$ cat config.mk
export PLATFORM = asap7
export DESIGN_NAME = mips_mc_control
export DESIGN_NICKNAME = d
export VERILOG_FILES = /design/src/rtl/mips_pkg.sv /design/src/rtl/mips_alu_decoder.sv /design/src/rtl/mips_mc_control.sv
export SDC_FILE = /design/constraint.sdc
export NUM_CORES = 1
export LEC_CHECK = 0
export CORE_MARGIN = 2.5
export CORE_UTILIZATION = 45
export CORNER = TC
export CTS_BUF_LIST = BUFx4_ASAP7_75t_R BUFx8_ASAP7_75t_R BUFx16f_ASAP7_75t_R
export DETAILED_ROUTE_END_ITERATION = 7
export DONT_BUFFER_PORTS = 1
export SETUP_SLACK_MARGIN = 5.0
export SLEW_MARGIN = 10
export SYNTH_ARGS = -nofsm -noshare
export SYNTH_HDL_FRONTEND = slang
export SYNTH_SLANG_ARGS = --single-unit
$ cat constraint.sdc
# times in ps, capacitances in fF
create_clock -name clock -period 265 [get_ports clock]
set_clock_uncertainty 20 [all_clocks]
set_input_delay 0 -clock clock [delete_from_list [all_inputs] [get_ports clock]]
set_output_delay 0 -clock clock [all_outputs]
set_load 2 [all_outputs]
$ cat src/rtl/mips_pkg.sv
// Shared encodings for the multicycle MIPS control path: opcodes, functs,
// ALU codes, mux select codes, FSM states and the per-state control word.
package mips_pkg;

    localparam logic [5:0] OP_RTYPE = 6'b000000;
    localparam logic [5:0] OP_LW    = 6'b100011;
    localparam logic [5:0] OP_SW    = 6'b101011;
    localparam logic [5:0] OP_BEQ   = 6'b000100;
    localparam logic [5:0] OP_ADDI  = 6'b001000;
    localparam logic [5:0] OP_J     = 6'b000010;

    localparam logic [5:0] FN_ADD = 6'b100000;
    localparam logic [5:0] FN_SUB = 6'b100010;
    localparam logic [5:0] FN_AND = 6'b100100;
    localparam logic [5:0] FN_OR  = 6'b100101;
    localparam logic [5:0] FN_SLT = 6'b101010;

    localparam logic [2:0] ALU_ADD = 3'b010;
    localparam logic [2:0] ALU_SUB = 3'b110;
    localparam logic [2:0] ALU_AND = 3'b000;
    localparam logic [2:0] ALU_OR  = 3'b001;
    localparam logic [2:0] ALU_SLT = 3'b111;

    localparam logic [1:0] ALUOP_ADD   = 2'b00;
    localparam logic [1:0] ALUOP_SUB   = 2'b01;
    localparam logic [1:0] ALUOP_FUNCT = 2'b10;

    localparam logic [1:0] SRCB_REG    = 2'b00;
    localparam logic [1:0] SRCB_FOUR   = 2'b01;
    localparam logic [1:0] SRCB_IMM    = 2'b10;
    localparam logic [1:0] SRCB_IMM_SH = 2'b11;

    localparam logic [1:0] PCSRC_ALU    = 2'b00;
    localparam logic [1:0] PCSRC_ALUOUT = 2'b01;
    localparam logic [1:0] PCSRC_JUMP   = 2'b10;

    typedef enum logic [3:0] {
        S_FETCH    = 4'd0,
        S_DECODE   = 4'd1,
        S_MEMADR   = 4'd2,
        S_MEMREAD  = 4'd3,
        S_MEMWB    = 4'd4,
        S_MEMWRITE = 4'd5,
        S_EXECUTE  = 4'd6,
        S_ALUWB    = 4'd7,
        S_BRANCH   = 4'd8,
        S_ADDIEX   = 4'd9,
        S_ADDIWB   = 4'd10,
        S_JUMP     = 4'd11
    } state_e;

    typedef struct packed {
        logic       pc_write;
        logic       branch;
        logic       ior_d;
        logic       mem_write;
        logic       ir_write;
        logic       reg_dst;
        logic       mem_to_reg;
        logic       reg_write;
        logic       alu_src_a;
        logic [1:0] alu_src_b;
        logic [1:0] aluop;
        logic [1:0] pc_src;
        logic       instr_done;
    } ctrl_t;

    // Control word for a state; funct_ok only matters for the R-type write-back.
    function automatic ctrl_t state_ctrl(input state_e s, input logic funct_ok);
        ctrl_t c;
        c = '0;
        c.alu_src_b = SRCB_REG;
        c.aluop     = ALUOP_ADD;
        c.pc_src    = PCSRC_ALU;
        case (s)
            S_FETCH: begin
                c.ir_write  = 1'b1;
                c.alu_src_b = SRCB_FOUR;
                c.pc_write  = 1'b1;
            end
            S_DECODE: begin
                c.alu_src_b = SRCB_IMM_SH;
            end
            S_MEMADR: begin
                c.alu_src_a = 1'b1;
                c.alu_src_b = SRCB_IMM;
            end
            S_MEMREAD: begin
                c.ior_d = 1'b1;
            end
            S_MEMWB: begin
                c.mem_to_reg = 1'b1;
                c.reg_write  = 1'b1;
                c.instr_done = 1'b1;
            end
            S_MEMWRITE: begin
                c.ior_d      = 1'b1;
                c.mem_write  = 1'b1;
                c.instr_done = 1'b1;
            end
            S_EXECUTE: begin
                c.alu_src_a = 1'b1;
                c.aluop     = ALUOP_FUNCT;
            end
            S_ALUWB: begin
                c.reg_dst    = 1'b1;
                c.reg_write  = funct_ok;
                c.instr_done = 1'b1;
            end
            S_BRANCH: begin
                c.alu_src_a  = 1'b1;
                c.aluop      = ALUOP_SUB;
                c.pc_src     = PCSRC_ALUOUT;
                c.branch     = 1'b1;
                c.instr_done = 1'b1;
            end
            S_ADDIEX: begin
                c.alu_src_a = 1'b1;
                c.alu_src_b = SRCB_IMM;
            end
            S_ADDIWB: begin
                c.reg_write  = 1'b1;
                c.instr_done = 1'b1;
            end
            S_JUMP: begin
                c.pc_src     = PCSRC_JUMP;
                c.pc_write   = 1'b1;
                c.instr_done = 1'b1;
            end
            default: c = '0;
        endcase
        return c;
    endfunction

endpackage

$ cat src/rtl/mips_alu_decoder.sv
// ALU control decode: fixed add/sub for address and branch work, funct-driven
// for R-type; funct_ok flags whether funct is one of the supported operations.
module mips_alu_decoder
    import mips_pkg::*;
(
    input  logic [1:0] aluop,
    input  logic [5:0] funct,
    output logic [2:0] alu_control,
    output logic       funct_ok
);

    logic [2:0] funct_code;

    always_comb begin
        funct_ok   = 1'b1;
        funct_code = ALU_ADD;
        case (funct)
            FN_ADD: funct_code = ALU_ADD;
            FN_SUB: funct_code = ALU_SUB;
            FN_AND: funct_code = ALU_AND;
            FN_OR:  funct_code = ALU_OR;
            FN_SLT: funct_code = ALU_SLT;
            default: begin
                funct_ok   = 1'b0;
                funct_code = ALU_ADD;
            end
        endcase
    end

    always_comb begin
        alu_control = ALU_ADD;
        case (aluop)
            ALUOP_ADD: alu_control = ALU_ADD;
            ALUOP_SUB: alu_control = ALU_SUB;
            default:   alu_control = funct_code;
        endcase
    end

endmodule

$ cat src/rtl/mips_mc_control.sv
// Multicycle MIPS control FSM: sequences fetch/decode/execute over 3-5 clocks
// and drives every datapath select and write strobe from registered state.
//
// state     | meaning
// FETCH     | read instr at PC into IR, PC <= PC+4
// DECODE    | compute branch target into ALUOut, dispatch on opcode
// MEMADR    | lw/sw effective address A + SignImm
// MEMREAD   | read data memory at ALUOut
// MEMWB     | write loaded data to rt
// MEMWRITE  | write B to memory at ALUOut
// EXECUTE   | R-type ALU op on A, B
// ALUWB     | write ALUOut to rd (suppressed for unknown funct)
// BRANCH    | compare A - B, load branch target when zero
// ADDIEX    | A + SignImm
// ADDIWB    | write ALUOut to rt
// JUMP      | load jump target into PC
module mips_mc_control
    import mips_pkg::*;
(
    input  logic       clock,
    input  logic       reset,
    input  logic [5:0] opcode,
    input  logic [5:0] funct,
    input  logic       zero,
    output logic       pc_en,
    output logic       ior_d,
    output logic       mem_write,
    output logic       ir_write,
    output logic       reg_dst,
    output logic       mem_to_reg,
    output logic       reg_write,
    output logic       alu_src_a,
    output logic [1:0] alu_src_b,
    output logic [2:0] alu_control,
    output logic [1:0] pc_src,
    output logic       instr_done,
    output logic       illegal,
    output logic [3:0] state
);

    state_e state_q;
    state_e state_n;
    ctrl_t  ctrl_q;
    ctrl_t  ctrl_eff;
    logic   illegal_q;
    logic   funct_ok;
    logic   op_known;
    logic   set_illegal;

    always_comb begin
        state_n  = S_FETCH;
        op_known = 1'b1;
        case (state_q)
            S_FETCH: state_n = S_DECODE;
            S_DECODE: begin
                case (opcode)
                    OP_LW, OP_SW: state_n = S_MEMADR;
                    OP_RTYPE:     state_n = S_EXECUTE;
                    OP_BEQ:       state_n = S_BRANCH;
                    OP_ADDI:      state_n = S_ADDIEX;
                    OP_J:         state_n = S_JUMP;
                    default: begin
                        state_n  = S_FETCH;
                        op_known = 1'b0;
                    end
                endcase
            end
            S_MEMADR:   state_n = (opcode == OP_LW) ? S_MEMREAD : S_MEMWRITE;
            S_MEMREAD:  state_n = S_MEMWB;
            S_EXECUTE:  state_n = S_ALUWB;
            S_ADDIEX:   state_n = S_ADDIWB;
            default:    state_n = S_FETCH;
        endcase
    end

    assign set_illegal = ((state_q == S_DECODE) && !op_known) ||
                         ((state_q == S_EXECUTE) && !funct_ok);

    // Control word is registered alongside the state it belongs to.
    always_ff @(posedge clock) begin
        if (reset) begin
            state_q   <= S_FETCH;
            ctrl_q    <= state_ctrl(S_FETCH, 1'b1);
            illegal_q <= 1'b0;
        end else begin
            state_q <= state_n;
            ctrl_q  <= state_ctrl(state_n, funct_ok);
            if (set_illegal) begin
                illegal_q <= 1'b1;
            end
        end
    end

    // While reset is held, strobes are killed and selects show FETCH values.
    always_comb begin
        ctrl_eff = ctrl_q;
        if (reset) begin
            ctrl_eff            = state_ctrl(S_FETCH, 1'b1);
            ctrl_eff.pc_write   = 1'b0;
            ctrl_eff.ir_write   = 1'b0;
            ctrl_eff.reg_write  = 1'b0;
            ctrl_eff.mem_write  = 1'b0;
            ctrl_eff.instr_done = 1'b0;
            ctrl_eff.branch     = 1'b0;
        end
    end

    mips_alu_decoder u_alu_decoder (
        .aluop       (ctrl_eff.aluop),
        .funct       (funct),
        .alu_control (alu_control),
        .funct_ok    (funct_ok)
    );

    assign pc_en      = ctrl_eff.pc_write | (ctrl_eff.branch & zero);
    assign ior_d      = ctrl_eff.ior_d;
    assign mem_write  = ctrl_eff.mem_write;
    assign ir_write   = ctrl_eff.ir_write;
    assign reg_dst    = ctrl_eff.reg_dst;
    assign mem_to_reg = ctrl_eff.mem_to_reg;
    assign reg_write  = ctrl_eff.reg_write;
    assign alu_src_a  = ctrl_eff.alu_src_a;
    assign alu_src_b  = ctrl_eff.alu_src_b;
    assign pc_src     = ctrl_eff.pc_src;
    assign instr_done = ctrl_eff.instr_done;
    assign illegal    = illegal_q;
    assign state      = state_q;

endmodule

==> results.md <==
| Parameter | This run | Unit |
| --- | --- | --- |
| Area of all placed cells without fillers | 24.51 | um^2 |
| Endpoints failing setup | 0 | - |
| Number of register bits inferred by synthesis | 21 | - |
| XOR/XNOR Fraction of Synth Area | 2.611 | % |
| Outcome | finished with violations | - |
| Number of buffers created by CTS | 3 | - |
| Internal power component | 0.0001649 | W |
| Element type at the critical path end | flop | - |
| Ratio of cells with drive above 1 in the final layout | 47.50 | % |
| Total Wirelength | 468 | um |
| Bufs on Longest Clock Path | 2 | - |
| Register area share after synthesis | 33.23 | % |
| Diode count | 0 | - |
| Synthesized Nets | 162 | - |
| Post-synthesis cell type count | 29 | - |
| Per-cell via count in the routed design | 6.238 | - |
| Combined area of all synthesized cells | 18.43 | um^2 |
| Launching element type of the critical path | flop | - |
| Via count of the routed design | 1522 | - |
| Reg area | 6.124 | um^2 |
| Synth-to-Final Area Change | 32.99 | % |
| Worst reg2reg path depth | 6 | - |
| Leak Pwr | 23.47 | nW |
| Fill cell count | 216 | - |
| RSZ-0062 raised after global routing | true | - |
| Min setup slack post-route | 2.931 | ps |
| Max-slew violation total from the final report | 0 | - |
| Total of hold buffers inserted after clock tree synthesis | 33 | - |
| Number of warnings issued by yosys | 1 | - |
| All-Layer GR Usage | 4.388 | % |
| Number of nets in the layout | 216 | - |
| Height of the die | 11.40 | um |
| Portion of total power attributed to sequential cells | 44.6 | % |
| Floorplan row count | 22 | - |
| Via count of the first global-routing pass | 1471 | - |
| Final critical delay including setup and external delays | 262.1 | ps |
| GRT Residual Overflow | 0 | - |
| Core outline area | 37.53 | um^2 |
| Total Negative Setup Slacks | 0 | ps |
| Die X | 11.40 | um |
| 1st-iter DRT viols | 18 | - |
| Clock tree root driver cell | BUFx4 | - |
| Combinational share of power | 19.3 | % |
| Total half-perimeter wirelength after legalization and detailed placement | 333.7 | um |
| Final estimated routing congestion in global placement | 0.5249 | - |
| Simple-gate share of the synthesized area | 37.97 | % |
| Final hold violation count | 14 | - |
| Syn Inst Count | 147 | - |
| DP Cell Count | 200 | - |
| Setup slack of the worst register-to-register path | 3 | ps |
| Post-detailed-route count of antenna-violating nets | 0 | - |
| Violated checks | negative hold slack | - |
| Non-Filler Instances | 244 | - |
| Arithmetic-cell share of the synthesized area counting full adders, half adders and majority gates | 0 | % |
| Fin Hold WS | -82.11 | ps |
| Type of the most critical hold path | input pin to flop | - |
| # Max-Cap Violations | 0 | - |
| Area of the die | 129.9 | um^2 |
| Maximum number of pins on one net before global-route repair | 26 | - |
| Mean cell area of the mapped netlist | 0.1254 | um^2 |
| Critical Setup Path Class | flop to flop | - |
| Maximum resistive drop on vdd | 3.008 | mV |
| Measured slew at the worst slew-check pin | 61.21 | ps |
| Post-route core utilization | 65.31 | % |
| Power density over cell area | 8930 | mW/mm^2 |
| Main combinational cell family by area after synthesis | simple AND/OR/NAND/NOR gates | - |
| Part of the cycle the worst path needs | 98.89 | % |
| Pre-CTS setup slack | -1.700 | ps |
| CTS tree | done | - |
| Portion of total power attributed to the clock network | 36.1 | % |
| Relative max-transition margin | 80.87 | % |
| Number of primary I/O pins | 36 | - |
| Share of the synthesized area in compound gates (AO/OA/AOI/OAI) | 16.69 | % |
| Switch Pwr | 0.00005398 | W |
| Global-route wire length before repair | 720 | um |
| Crit Path Max Fanout | 5 | - |
| First-pass iteration count of the detailed router | 4 | - |
| Effective utilization at floorplan | 49.11 | % |
| Dpl cell area | 20.54 | um^2 |
| Max Clock Freq | 3816 | MHz |
| Number of sinks on the clock net | 21 | - |
| Share of total power consumed by net switching | 24.67 | % |
| H-Tree Depth | 1 | - |
| Instance count along the most critical hold path | 1 | - |
| Skew-Pair Late Insertion Delay | 54 | ps |
| Clk pin slew, worst setup/hold paths | 26 | ps |
| I/O Buffers | 0 | - |
| Combined area of the multi-input logic cells | 10.85 | um^2 |
| Arrival time worst endpoint | 293 | ps |
| WP data required | 296 | ps |
| DRC | 0 | - |
| Average wire per cell in the routed design | 1.918 | um |
[repair_timing]
item,4_1_cts,5_1_grt
cloned,1,0
gates resized for setup,1,4
setup endpoints to repair,3,7
pin swaps,2,9
hold endpoints to repair,34,14
setup buffers,4,2
[cell usage in the layout (no fill, tap or decap), drive strengths merged, types with 2 or more instances in the layout]
| cell type | instances |
|---|---|
| AND2 | 6 |
| AND3 | 7 |
| AND4 | 4 |
| AO21 | 3 |
| AO32 | 3 |
| AOI21 | 4 |
| BUF | 62 |
| DFFHQN | 21 |
| INV | 16 |
| NAND2 | 6 |
| NAND3 | 2 |
| NOR2 | 21 |
| NOR3 | 4 |
| OA21 | 6 |
| OA211 | 4 |
| OA222 | 2 |
| OAI21 | 3 |
| OR2 | 3 |
| OR3 | 8 |
| OR4 | 9 |
| XOR2 | 2 |
[critical path, cell delays in order, from the launching register on]
cell	delay (ps)
DFFHQNx1	75
BUFx3	35
NOR2x2	12
AO21x1	23
OR4x1	42
AND4x1	25
OR3x1	27
[synth_stat cells]
| library cell | n | area, um^2 |
|---|---|---|
| DFFHQNx1 | 21 | 6.124 |
| NOR2x1 | 21 | 1.837 |
| INVx1 | 12 | 0.5249 |
| OR4x1 | 9 | 0.9185 |
| OR3x1 | 8 | 0.6998 |
| AND3x1 | 7 | 0.6124 |
| AND2x2 | 6 | 0.5249 |
| NAND2x1 | 6 | 0.5249 |
| OA21x2 | 6 | 0.6124 |
| AND4x1 | 4 | 0.4082 |
| AOI21x1 | 4 | 0.4666 |
| BUFx2 | 4 | 0.2916 |
| INVx2 | 4 | 0.2333 |
| NOR3x1 | 4 | 0.6415 |
| OA211x2 | 4 | 0.4666 |
| AO21x1 | 3 | 0.2624 |
| AO32x1 | 3 | 0.3499 |
| BUFx3 | 3 | 0.2624 |
| BUFx6f | 3 | 0.4374 |
| OAI21x1 | 3 | 0.3499 |
| OR2x2 | 3 | 0.2624 |
| XOR2x2 | 2 | 0.3208 |
| AOI211x1 | 1 | 0.1750 |
| NAND3x1 | 1 | 0.1604 |
| NAND3x2 | 1 | 0.2916 |
| OA222x2 | 1 | 0.1750 |
| OA31x2 | 1 | 0.2187 |
| OR5x1 | 1 | 0.1166 |
| XNOR2x2 | 1 | 0.1604 |
[state kept, by name, summed over array words and instances, names as in the netlist]
name and count:
illegal 1, state 4, ctrl_q 16
[through the flow]
stage	power [W]	hold slack (ps)
5_1_grt	0.0002241	-83.77
6_report	0.0002189	-82.11
3_3_place_gp	0.0001324	-21.13
3_5_place_dp	0.0001326	-20.29
4_1_cts	0.0002180	-81.68
2_1_floorplan	0.0001305	-10.78
[area by class of cell]
type / count / share of cell area [%]
clock buffer: 4 / 2.558
inverter: 16 / 3.272
multi-input combinational: 101 / 44.26
sequential: 21 / 24.99
tap: 44 / 5.235
timing repair buffer: 58 / 19.69
[power by group through the flow]
stage | Combinational (W) | Sequential, W | Clock (W)
floorplan | 0.0000295 | 0.000101 | 0
global placement | 0.0000307 | 0.000102 | 0
detailed placement | 0.0000309 | 0.000102 | 0
CTS | 0.0000408 | 0.0000977 | 0.0000796
global route | 0.0000441 | 0.0000978 | 0.0000822
finish | 0.0000422 | 0.0000977 | 0.0000790
[cells by family (layout without fill, tap and decap cells)]
kind of cell / after synthesis / count (layout)
AND/OR/NAND/NOR: 71 / 71
AO/OA/AOI/OAI: 26 / 27
buffers and inverters: 26 / 78
flip-flops: 21 / 21
XOR/XNOR: 3 / 3
[path summary, 6_finish.rpt]
kind	start	end
max reg2reg	state[0]$_SDFF_PP0_	ctrl_q[15]$_SDFF_PP1_
min	reset	state[1]$_SDFF_PP0_
min reg2reg	illegal$_SDFFE_PP0P_	illegal$_SDFFE_PP0P_
max	state[0]$_SDFF_PP0_	ctrl_q[15]$_SDFF_PP1_
[metal layers]
layer	track usage [%]	wire [um]	vias up
M7	0	0	-
M6	0	0	0
M5	0.9079	6	0
M4	3.714	89	14
M3	8.405	214	123
M2	8.395	157	770
M1	-	-	615
No activity file was read; power rests on OpenSTA's default activity.
